`src/rtl/usart_pkg.sv`:
```
// usart_pkg
// Shared declarations for the USART receive path.
//   rx_state_t   : receiver state encoding
//   DATA_BITS    : payload bits per frame
//   timer_width(): width of a bit timer that must count 0 .. clks_per_bit-1
package usart_pkg;

  typedef enum logic [2:0] {
    IDLE,
    START,
    DATA,
    PARITY,
    STOP,
    WAIT_IDLE
  } rx_state_t;

  localparam int DATA_BITS = 8;

  // Width of the bit timer. Guarded so tiny values still give a 1-bit counter.
  function automatic int timer_width(input int clks_per_bit);
    return (clks_per_bit < 2) ? 1 : $clog2(clks_per_bit);
  endfunction

endpackage

```
`src/rtl/usart_rx_sync.sv`:
```
// rx_sync
// Two-flop synchronizer for bringing an asynchronous level into the clk domain.
// Both flops reset to RESET_VAL so a line that idles at that level produces no
// spurious edge when reset is released.
//   clk : sampling clock
//   rst : asynchronous, active-high reset
//   d   : asynchronous input
//   q   : synchronized output (two cycles of latency)
module rx_sync #(
  parameter logic RESET_VAL = 1'b1
) (
  input  logic clk,
  input  logic rst,
  input  logic d,
  output logic q
);

  logic meta_reg;
  logic sync_reg;

  always_ff @(posedge clk or posedge rst) begin
    if (rst) begin
      meta_reg <= RESET_VAL;
      sync_reg <= RESET_VAL;
    end else begin
      meta_reg <= d;
      sync_reg <= meta_reg;
    end
  end

  assign q = sync_reg;

endmodule

```
`src/rtl/usart_rx.sv`:
```
// usart_rx
// 8N1 serial receiver (optionally 8 data + parity + stop). The line is
// synchronized, the start bit is qualified at mid-bit, and every following bit
// is sampled one bit period later. Completed bytes are offered on a
// valid/ready port; the receiver never stalls, so an unconsumed byte is
// overwritten and OVERRUN is pulsed.
//
// Build option: define RX_PARITY_EN to add the parity bit and make PAR_ERR live.
// Without it PAR_ERR is tied low.
//
// Ports:
//   CLK        : clock, rising edge
//   CLR        : asynchronous, active-high reset
//   RX_IN      : asynchronous serial line, idle high
//   DATA_OUT   : last received byte, held until the next byte is loaded
//   DATA_VALID : DATA_OUT holds an unconsumed byte
//   DATA_READY : consumer takes the byte when DATA_VALID && DATA_READY
//   FRAME_ERR  : one-cycle pulse, stop bit sampled low
//   PAR_ERR    : one-cycle pulse, parity mismatch (byte still delivered)
//   OVERRUN    : one-cycle pulse, an unconsumed byte was overwritten
module usart_rx
  import usart_pkg::*;
#(
  parameter int CLKS_PER_BIT = 16,
  parameter int PARITY_ODD   = 0
) (
  input  logic       CLK,
  input  logic       CLR,
  input  logic       RX_IN,
  output logic [7:0] DATA_OUT,
  output logic       DATA_VALID,
  input  logic       DATA_READY,
  output logic       FRAME_ERR,
  output logic       PAR_ERR,
  output logic       OVERRUN
);

  localparam int TW   = timer_width(CLKS_PER_BIT);
  localparam int HALF = CLKS_PER_BIT / 2;
  localparam int BCW  = $clog2(DATA_BITS);

  // Timer values seen on the edge where a sample is taken.
  localparam logic [TW-1:0]  HALF_LAST = TW'(HALF - 1);
  localparam logic [TW-1:0]  BIT_LAST  = TW'(CLKS_PER_BIT - 1);
  localparam logic [BCW-1:0] CNT_LAST  = BCW'(DATA_BITS - 1);

  // Reject parameter values the timing scheme cannot honour.
  if (CLKS_PER_BIT < 4 || PARITY_ODD < 0 || PARITY_ODD > 1) begin : g_param_check
    $error("usart_rx: CLKS_PER_BIT must be >= 4 and PARITY_ODD 0 or 1");
  end

  logic                 rxs;
  rx_state_t            state_reg;
  logic [TW-1:0]        timer_reg;
  logic [BCW-1:0]       bit_cnt_reg;
  logic [DATA_BITS-1:0] shift_reg;
  logic                 done_reg;     // a frame ended on the previous edge
  logic                 stop_ok_reg;  // its stop bit was high
  logic                 accept;

`ifdef RX_PARITY_EN
  localparam logic PAR_SENSE = (PARITY_ODD != 0);
  logic par_bad_reg;
`endif

  rx_sync #(
    .RESET_VAL(1'b1)
  ) u_rx_sync (
    .clk (CLK),
    .rst (CLR),
    .d   (RX_IN),
    .q   (rxs)
  );

  assign accept = DATA_VALID && DATA_READY;

  always_ff @(posedge CLK or posedge CLR) begin
    if (CLR) begin
      state_reg   <= IDLE;
      timer_reg   <= '0;
      bit_cnt_reg <= '0;
      shift_reg   <= '0;
      done_reg    <= 1'b0;
      stop_ok_reg <= 1'b0;
      DATA_OUT    <= '0;
      DATA_VALID  <= 1'b0;
      FRAME_ERR   <= 1'b0;
      OVERRUN     <= 1'b0;
`ifdef RX_PARITY_EN
      par_bad_reg <= 1'b0;
      PAR_ERR     <= 1'b0;
`endif
    end else begin
      done_reg  <= 1'b0;
      FRAME_ERR <= 1'b0;
      OVERRUN   <= 1'b0;
`ifdef RX_PARITY_EN
      PAR_ERR   <= 1'b0;
`endif
      timer_reg <= timer_reg + 1'b1;

      // ---------------- frame sequencing ----------------
      case (state_reg)
        IDLE: begin
          timer_reg <= '0;
          if (!rxs) begin
            state_reg <= START;
          end
        end

        START: begin
          if (timer_reg == HALF_LAST) begin
            timer_reg   <= '0;
            bit_cnt_reg <= '0;
            // A line already back high at mid-start is a glitch.
            state_reg   <= rxs ? IDLE : DATA;
          end
        end

        DATA: begin
          if (timer_reg == BIT_LAST) begin
            timer_reg   <= '0;
            shift_reg   <= {rxs, shift_reg[DATA_BITS-1:1]};
            bit_cnt_reg <= bit_cnt_reg + 1'b1;
            if (bit_cnt_reg == CNT_LAST) begin
`ifdef RX_PARITY_EN
              state_reg <= PARITY;
`else
              state_reg <= STOP;
`endif
            end
          end
        end

`ifdef RX_PARITY_EN
        PARITY: begin
          if (timer_reg == BIT_LAST) begin
            timer_reg   <= '0;
            // Received bit versus the bit the sender should have appended.
            par_bad_reg <= rxs ^ (^shift_reg) ^ PAR_SENSE;
            state_reg   <= STOP;
          end
        end
`endif

        STOP: begin
          if (timer_reg == BIT_LAST) begin
            timer_reg   <= '0;
            done_reg    <= 1'b1;
            stop_ok_reg <= rxs;
            // Returning to IDLE right away lets a back-to-back start bit be
            // caught; a low stop bit may be a break, so wait for the line.
            state_reg   <= rxs ? IDLE : WAIT_IDLE;
          end
        end

        WAIT_IDLE: begin
          timer_reg <= '0;
          if (rxs) begin
            state_reg <= IDLE;
          end
        end

        default: begin
          state_reg <= IDLE;
        end
      endcase

      // ---------------- output handshake ----------------
      // Result of the stop sample is applied one edge later, so all status
      // outputs line up on the same registered edge.
      if (done_reg && stop_ok_reg) begin
        DATA_OUT   <= shift_reg;
        DATA_VALID <= 1'b1;
        // Taken in this same cycle means nothing was lost.
        OVERRUN    <= DATA_VALID && !DATA_READY;
`ifdef RX_PARITY_EN
        PAR_ERR    <= par_bad_reg;
`endif
      end else begin
        if (done_reg) begin
          FRAME_ERR <= 1'b1;
        end
        if (accept) begin
          DATA_VALID <= 1'b0;
        end
      end
    end
  end

`ifndef RX_PARITY_EN
  assign PAR_ERR = 1'b0;
`endif

endmodule

```
`config.mk`:
```
export PLATFORM = asap7
export DESIGN_NAME = usart_rx
export DESIGN_NICKNAME = d
export VERILOG_FILES = /design/src/rtl/usart_pkg.sv /design/src/rtl/usart_rx_sync.sv /design/src/rtl/usart_rx.sv
export SDC_FILE = /design/constraint.sdc
export NUM_CORES = 1
export LEC_CHECK = 0
export BUFFER_PORTS_ARGS = -buffer_cell BUFx3_ASAP7_75t_R
export CAP_MARGIN = 10
export CORE_ASPECT_RATIO = 0.5
export CORE_MARGIN = 1.5
export CORE_UTILIZATION = 65
export CORNER = BC
export CTS_BUF_LIST = BUFx2_ASAP7_75t_R BUFx4_ASAP7_75t_R BUFx8_ASAP7_75t_R
export DETAILED_ROUTE_END_ITERATION = 16
export PLACE_DENSITY = 0.95
export SYNTH_ARGS = -nofsm -noshare
export SYNTH_HDL_FRONTEND = slang
export SYNTH_SLANG_ARGS = --single-unit
```
`constraint.sdc`:
```
# times in ps, capacitances in fF
create_clock -name CLK -period 295 [get_ports CLK]
set_input_delay 59 -clock CLK [delete_from_list [all_inputs] [get_ports CLK]]
set_output_delay 59 -clock CLK [all_outputs]
set_load 1 [all_outputs]
```
==> results.md, run 1 <==
- Post-synth top area cell: DFFASRHQNx1
- Total power: 0.000538 W
- Critical path class: register to register
- CP bufs+invs: 0
- FMAX: 4.70 GHz
- CTS root buf: BUFx2
- Hold slack: 17.9 ps
- Area growth syn-to-layout: 14.0%
- Seq/Total Area, Yosys: 0.542
- M3 WL: 161 um
- Die Area: 82.4 um2
- I/O Buffers: 14
- CTS tree: built
- Register area: 12.5 um2
- Core box area: 33.9 um2
- Pwr per Cell Area: 20,400 nW/um2
- DR DRC count: 0
- Die W: 11.4 um
- # hold bufs at CTS: 0
- Total track usage: 0.0529
- Worst-path fanout max: 10
- Routability Congestion: 0.499
- Count leader, synth: DFFASRHQNx1
- Max-slew violations: 0
- Worst-Margin Slew: 94.4 ps
- Most area-consuming cells after synthesis: DFFASRHQNx1 (54%), OA21x2 (5.7%), NAND2x1 (5.3%), AND2x2 (4.5%), INVx1 (4.4%)
- Post-DRT Antenna Nets: 0
- Antenna diodes: 0
- Final setup viols: 0
- Distinct cells, synth: 27
- Syn Inst Count: 153
- Later-pin clock latency in the skew report: 37 ps
- # IOs: 16
- Post-synth top area share: 0.542
- DIE HEIGHT: 7.21 um
- Leak: 13.0 nW
- Placement-stage cell area: 25.7 um2
- YS warnings: 1
- Post-cts sizing count: 0
- Kind of cell adding the most delay to the critical path: simple AND/OR/NAND/NOR gates
- Vias in the first global route: 1,297
- Sink Count: 33
- Routed Wire Length: 324 um
- Critical Path Sink Type: register
- DPL Wire Length: 253 um
- Clk_skew: 3.00 ps
- Clock transition at path regs: 22 ps
- Setup_tns: 0 ps
- Slew margin rel.: 0.705
- Design area: 26.3 um2
- CTS Buffer Depth: 2
- M4 wire len: 40 um
- Max incr delay on CP: 61 ps
- Wirelength per Cell: 1.41 um
- Overflow after GRT: 0
- RSZ-0062 raised after global routing: no
- Avg Cell Area, Syn: 0.151 um2
- Routed vias/inst: 6.16
- Total Nets Final: 203
- CP max-delay cell: DFFASRHQNx1
- Worst path cell trace: OR4x2 -> OR4x1 -> NAND2x1 -> OA21x2
- Vias: 1,416
- Yosys reg bits: 33
- Min Tclk post-route: 213 ps
- Netlist Area Pre-Place: 23.1 um2
- MaxCap Viol Count: 0
- First-pass detailed-route iteration total: 2
- H-tree levels: 2
- First-pass GRT wire length: 570 um
- Multi-input gate area: 8.56 um2
- Critical Path RT: 318 ps
- Routed length on M2: 116 um
- Row count: 15
- Tcrit/Tclk final: 0.721
- Hold Vio Cnt, Final: 0
- Ys flop type: DFFASRHQNx1
- Fillers: 147
- Worst vdd ir: 5140 uV
- Commonest cells post-synth: DFFASRHQNx1 (33), INVx1 (23), NAND2x1 (14)
- Async S/R FF share, synth: 1.00
- Largest net degree at the start of global routing: 24
- Number of buffers created by CTS: 5
- Worst Path Arrival: 236 ps
- Ratio of cells with drive above 1 in the final layout: 0.275
- Run status: finished clean
- DR iter-0 viols: 19
- Hold crit path type: input pin to register
- Initial Utilization: 0.681
- Postcts setup bufs: 0
- CP startpoint kind: register
-- path summary, 6_finish.rpt --
kind / startpoint / slack (ps) / to / cells after the start
worst max-delay path: timer_reg[0] / 82 / bit_cnt_reg[0] / 4
min in group asynchronous: CLR / 33 / state_reg[1] / 2
worst min register to register: u_rx_sync.meta_reg / 31 / u_rx_sync.q / 1
max in group asynchronous: CLR / 206 / DATA_OUT[3] / 3
worst min-delay path: RX_IN / 18 / u_rx_sync.meta_reg / 1
worst max register to register: timer_reg[0] / 82 / bit_cnt_reg[0] / 4
-- layout make-up --
cell class	count	area share
clock buffer	6	0.0166
clock inverter	2	0.00443
inverter	23	0.0382
multi-input combinational	87	0.325
sequential	33	0.476
tap	30	0.0333
tie	34	0.0565
timing repair buffer	15	0.0499
-- through the flow --
stage / cells / utilization / setup slack (ps)
global route: 230 / 0.776 / 79.6
finish: 230 / 0.776 / 82.2
floorplan: 185 / - / 113
CTS: 230 / 0.776 / 82.8
global placement: 222 / 0.760 / 91.3
detailed placement: 222 / 0.760 / 88.1
-- cell families after synthesis --
kind of cell,share of synthesized area
simple gates,0.211
xor+xnor,0.00695
flops,0.542
other cells,0.00379
compound gates,0.153
buf+inv,0.0834
-- per-layer routing --
layer	global-route usage	share of wire
M2	0.115	0.36
M4	0.0232	0.12
M6	0	0
M5	0.0138	0.019
M3	0.106	0.50
M7	0	0
-- power by group --
part / total (W) / leakage, nW / internal (W) / switching (W)
sequential: 0.000268 / 3.69 / 0.000201 / 0.0000663
clock: 0.0000847 / 0.326 / 0.0000293 / 0.0000554
combinational: 0.000185 / 8.95 / 0.000100 / 0.0000850
total: 0.000538 / 13.0 / 0.000331 / 0.000207
-- layout by cell type, fill, tap and decap left out --
| master | n |
|---|---|
| DFFASRHQNx1 | 33 |
| TIEHIx1 | 33 |
| INVx1 | 23 |
| BUFx3 | 15 |
| NAND2x1 | 14 |
| OA21x2 | 13 |
| AND2x2 | 12 |
| AND3x1 | 8 |
| AOI21x1 | 7 |
| AO21x1 | 6 |
| BUFx2 | 6 |
| NOR2x1 | 5 |
| OAI21x1 | 4 |
| OR3x1 | 4 |
| OR4x2 | 2 |
| AND4x1 | 2 |
| OR3x2 | 2 |
| INVx2 | 2 |
| OR4x1 | 1 |
| NOR3x1 | 1 |
| OR2x2 | 1 |
| AO22x1 | 1 |
| AO221x1 | 1 |
| AND5x1 | 1 |
| XOR2x2 | 1 |
| OA211x2 | 1 |
| TIELOx1 | 1 |
Note: power is estimated with default switching activity, not from simulation.
==> run 2: changes to the inputs <==
- CORE_UTILIZATION: 65 -> 55
- PLACE_DENSITY: 0.95 -> 0.88
- clock period: 295 -> 195 ps (I/O delays scaled with it)
==> run 2 against run 1 <==
Net effect: first-iteration DRC count grew 74%; critical path type unchanged; routed wire length is 5.2% higher; sequential power grew 41%.
==> results.md, run 2 (same netlist as run 1, synthesis figures left out) <==
- Run status: finished clean
- Final setup viols: 0 (unchanged)
- Placement-stage cell area: 26.5 um2 (+2.8%)
- I/O Buffers: 14 (unchanged)
- Hold Crit Start: DATA_READY
- Setup_tns: 0 ps (unchanged)
- Fillers: 198 (+35%)
- Pwr per Cell Area: 31,400 nW/um2 (+53%)
- H-tree levels: 2 (unchanged)
- Routed vias/inst: 5.85 (-4.9%)
- Leak: 13.7 nW (+5.9%)
- Post-cts sizing count: 0 (unchanged)
- Critical R2R Capture: shift_reg[0]
- Slew margin rel.: 0.705 (about the same)
- Finished Core Util: 0.688 (-0.0884)
- Clock transition at path regs: 22 ps (about the same)
- Number of buffers created by CTS: 5 (unchanged)
- Critical path class: register to register
- Antenna diodes: 0 (unchanged)
- Worst setup startpoint: state_reg[2]
- Commonest non-fill, non-tap cells in the layout: DFFASRHQNx1 (33), TIEHIx1 (33), INVx1 (23)
- Row count: 16 (+1)
- Worst Path Arrival: 204 ps (-32 ps)
- Multi-input gate area: 8.56 um2 (unchanged)
- Sink Count: 33 (unchanged)
- Initial Utilization: 0.585 (-0.0954)
- Hold Vio Cnt, Final: 0 (unchanged)
- Clk_skew: 2.65 ps (-0.342 ps)
- Routability Congestion: 0.504 (+1.0%)
- DR DRC count: 0 (unchanged)
- CTS root buf: BUFx2
- Max-slew violations: 0 (unchanged)
- Total power: 0.000850 W (+58%)
- Overflow after GRT: 0 (unchanged)
- CP startpoint kind: register
- Tcrit/Tclk final: 0.918 (+0.197)
- Design area: 27.1 um2 (+3.0%)
- R2r startpoint: state_reg[2]
- # hold bufs at CTS: 1 (+1)
- Worst vdd ir: 8250 uV (+60%)
- CTS tree: built
- MaxCap Viol Count: 0 (unchanged)
- Worst-Margin Slew: 94.5 ps (+0.0925 ps)
- DPL Wire Length: 266 um (+5.3%)
- Total Nets Final: 211 (+3.9%)
- Area growth syn-to-layout: 17.4%
- Core box area: 39.4 um2 (+16%)
- Ratio of cells with drive above 1 in the final layout: 0.303 (+0.0279)
- Vias in the first global route: 1,381 (+6.5%)
- Worst-path fanout max: 9 (-1)
- Wirelength per Cell: 1.42 um (+0.86%)
- Routed Wire Length: 341 um (+5.2%)
- Die W: 12.2 um (+6.4%)
- Die Area: 92.2 um2 (+12%)
- FMAX: 5.59 GHz (+19%)
- Post-DRT Antenna Nets: 0 (unchanged)
- Critical Path End: shift_reg[0]
- # IOs: 16 (unchanged)
- RSZ-0062 raised after global routing: no
- Critical Path RT: 220 ps (-99 ps)
- First-pass GRT wire length: 608 um (+6.7%)
- First-pass detailed-route iteration total: 2 (unchanged)
- Postcts setup bufs: 0 (unchanged)
- Total track usage: 0.0510 (-0.00194)
- DR iter-0 viols: 33 (+14)
- Hold crit path type: input pin to register
- Min Tclk post-route: 179 ps (-33.8 ps)
- R2R cell count: 4 (unchanged)
- Vias: 1,405 (-0.78%)
- Flop-to-flop setup slack: 16 ps (-66 ps)
- CTS Buffer Depth: 2 (unchanged)
- Largest net degree at the start of global routing: 23 (-4.2%)
- DIE HEIGHT: 7.58 um (+5.1%)
- Later-pin clock latency in the skew report: 38 ps (about the same)
- Register area: 12.5 um2 (unchanged)
- Critical Path Sink Type: register
run 2: cell count changes in the layout (fill, tap and decap cells not counted), sizes merged:
cell  change
BUF       +8
run 2: metal layers:
layer,GRT usage,vias to the layer above,routed length (um)
M7,0,-,0
M2,0.112,756,136
M4,0.0175,12,30
M6,0,0,0
M3,0.0966,73,161
M1,-,564,-
M5,0.0246,0,13
run 2: how the worst min path moves through the flow:
| stage | end | slack (ps) | cells after the start |
|---|---|---|---|
| global route | DATA_VALID | 1 | 2 |
| detailed placement | u_rx_sync.q | 32 | 1 |
| CTS | DATA_VALID | 3 | 2 |
| finish | DATA_VALID | 4 | 2 |
| floorplan | u_rx_sync.meta_reg | 29 | 0 |
| global placement | u_rx_sync.q | 31 | 1 |
run 2: stage by stage:
stage,cells,hold WS (ps),setup slack [ps]
2_1_floorplan,185,29.0,13.1
3_3_place_gp,231,31.4,23.2
3_5_place_dp,231,32.0,21.5
4_1_cts,240,3.41,17.7
5_1_grt,240,1.37,10.1
6_report,240,3.88,16.0
run 2: layout make-up:
| class | count | share of cell area |
|---|---|---|
| Clock buffer | 6 | 0.0161 |
| Inverter | 23 | 0.0371 |
| Tap cell | 32 | 0.0344 |
| Tie cell | 34 | 0.0549 |
| Clock inverter | 2 | 0.00430 |
| Timing Repair Buffer | 23 | 0.0758 |
| Multi-Input combinational cell | 87 | 0.316 |
| Sequential cell | 33 | 0.462 |
run 2: worst max-delay path, cell delays in order (launching register included):
cell and delay, ps:
DFFASRHQNx1 67, INVx1 25, OR4x1 39, BUFx3 25, AOI21x1 10
run 2: power breakdown:
| part | leakage, nW | switching, W | internal [W] |
|---|---|---|---|
| Clock | 0.326 | 0.0000852 | 0.0000443 |
| Sequential | 3.69 | 0.0000726 | 0.000304 |
| Combinational | 9.71 | 0.000165 | 0.000179 |
==> run 3: changes to the inputs <==
- BUFFER_PORTS_ARGS: -buffer_cell BUFx3_ASAP7_75t_R -> default
- CORE_UTILIZATION: 55 -> 58
- DONT_BUFFER_PORTS: default -> 1
==> run 3 against run 2 <==
Net effect: clock skew decreased by 0.084 ps; final cell count decreased by 4.2%; non-clock buffer count decreased by 10; utilization down 0.11 points; sequential power about the same; critical path depth unchanged; global-route usage up 0.30 points; sequential share of layout area increased by 1.5 points; flip-flop and latch count unchanged.
==> results.md, run 3 (same netlist as run 1, synthesis figures left out) <==
- Run status: finished clean
- Total Nets Final: 201 (-4.7%)
- Clock transition at path regs: 22 ps (about the same)
- Pwr per Cell Area: 33,500 nW/um2 (+6.8%)
- Row count: 16 (unchanged)
- CTS Buffer Depth: 2 (unchanged)
- Vias: 1,470 (+4.6%)
- Fillers: 176 (-11%)
- Cells after DPL: 218 (-5.6%)
- Later-pin clock latency in the skew report: 37 ps (about the same)
- Slew margin rel.: 0.694 (-0.0103)
- CTS tree: built
- Worst vdd ir: 8640 uV (+4.7%)
- Routability Congestion: 0.502 (-0.36%)
- Critical path class: register to register
- Post-DRT Antenna Nets: 0 (unchanged)
- Register area: 12.5 um2 (unchanged)
- Ratio of cells with drive above 1 in the final layout: 0.268 (-0.0352)
- First-pass GRT wire length: 617 um (+1.5%)
- Wirelength per Cell: 1.60 um (+13%)
- Hold Vio Cnt, Final: 0 (unchanged)
- Worst-Margin Slew: 97.8 ps (+3.29 ps)
- Critical Path RT: 220 ps (about the same)
- Area growth syn-to-layout: 13.8%
- Antenna diodes: 0 (unchanged)
- Tcrit/Tclk final: 0.894 (-0.0238)
- Total power: 0.000880 W (+3.5%)
- Post-route worst setup slack: 20.7 ps (+4.65 ps)
- # IOs: 16 (unchanged)
- Critical Path Sink Type: register
- RSZ-0062 raised after global routing: no
- Hold crit path type: input pin to register
- Initial Utilization: 0.603 (+0.0178)
- Hold slack: 5.39 ps (+1.51 ps)
- Commonest non-fill, non-tap cells in the layout: DFFASRHQNx1 (33), TIEHIx1 (33), INVx1 (23)
- Total track usage: 0.0540 (+0.00298)
- Max-slew violations: 0 (unchanged)
- Die Area: 88.9 um2 (-3.5%)
- CP startpoint kind: register
- Worst-path fanout max: 7 (-2)
- First-pass detailed-route iteration total: 3 (+1)
- Routed Wire Length: 368 um (+7.9%)
- DR iter-0 viols: 56 (+70%)
- Routed vias/inst: 6.39 (+9.2%)
- Worst Path Arrival: 199 ps (-5 ps)
- Core box area: 38.3 um2 (-3.0%)
- Min Tclk post-route: 174 ps (-4.65 ps)
- Largest net degree at the start of global routing: 26 (+13%)
- Leak: 12.7 nW (-7.2%)
- DPL Wire Length: 277 um (+3.9%)
- Final setup viols: 0 (unchanged)
- Number of buffers created by CTS: 5 (unchanged)
- CTS root buf: BUFx2
- Multi-input gate area: 8.56 um2 (unchanged)
- DR DRC count: 0 (unchanged)
- Final Non-Filler Cells: 230 (-4.2%)
- Sink Count: 33 (unchanged)
- Die W: 11.9 um (-2.0%)
- H-tree levels: 2 (unchanged)
- Clk_skew: 2.57 ps (-0.0840 ps)
- MaxCap Viol Count: 0 (unchanged)
- DIE HEIGHT: 7.46 um (-1.6%)
- Setup_tns: 0 ps (unchanged)
- Pre-CTS setup slack: 26.1 ps (+4.68 ps)
- Overflow after GRT: 0 (unchanged)
- FMAX: 5.74 GHz (+2.7%)
- Vias in the first global route: 1,337 (-3.2%)
- I/O Buffers: 0 (-14)
==> run 3: changes by cell type in the layout (fill, tap and decap cells not counted) <==
cell,delta
BUFx3,-12
INVx2,-2
INVx3,+1
BUFx6f,-1
BUFx2,+3
BUFx8,+1
==> run 3: layout make-up <==
| cell class | instances | share of cell area |
|---|---|---|
| sequential | 33 | 0.476 |
| clock buffer | 7 | 0.0233 |
| timing repair buffer | 13 | 0.0411 |
| clock inverter | 1 | 0.00278 |
| tie | 34 | 0.0566 |
| tap | 32 | 0.0355 |
| multi-input combinational | 87 | 0.326 |
| inverter | 23 | 0.0383 |
==> run 3: path summary, 6_finish.rpt <==
check / start / end / slack (ps) / depth (start not counted)
max reg2reg: timer_reg[1] / shift_reg[6] / 21 / 4
max: timer_reg[1] / shift_reg[6] / 21 / 4
min in group asynchronous: CLR / state_reg[1] / 10 / 2
max in group asynchronous: CLR / DATA_OUT[2] / 127 / 3
min reg2reg: u_rx_sync.meta_reg / u_rx_sync.q / 32 / 1
min: DATA_READY / DATA_VALID / 5 / 2
==> run 3: power by group <==
group          internal, W  switching (W)
Clock            0.0000667      0.0000859
Combinational     0.000180       0.000172
Sequential        0.000304      0.0000712
Total             0.000551       0.000329
==> run 3: critical path, cell delays in order (launching register included) <==
cell and delay, ps:
DFFASRHQNx1 46, OR4x2 40, OR4x1 38, BUFx3 25, AOI21x1 12
==> run 3: stage by stage <==
step | utilization | area (um2)
after floorplan | - | 24.5
final | 0.686 | 26.3
after global routing | 0.686 | 26.3
after global placement | 0.661 | 25.3
after CTS | 0.686 | 26.3
after detailed placement | 0.661 | 25.3
==> run 3: timing repair <==
| action | CTS | global route |
|---|---|---|
| setup buffers | 0 | 0 |
| hold buffers | 4 | 0 |
| endpoints found under the setup margin | 0 | 0 |
| hold endpoints to repair | 9 | 0 |
| resized for setup | 0 | 0 |
==> run 3: layer usage <==
| metal | up-vias | track usage | wire (um) |
|---|---|---|---|
| M1 | 544 | - | - |
| M2 | 824 | 0.124 | 138 |
| M3 | 90 | 0.104 | 179 |
| M4 | 12 | 0.0183 | 39 |
| M5 | 0 | 0.0177 | 10 |
| M6 | 0 | 0 | 0 |
| M7 | - | 0 | 0 |
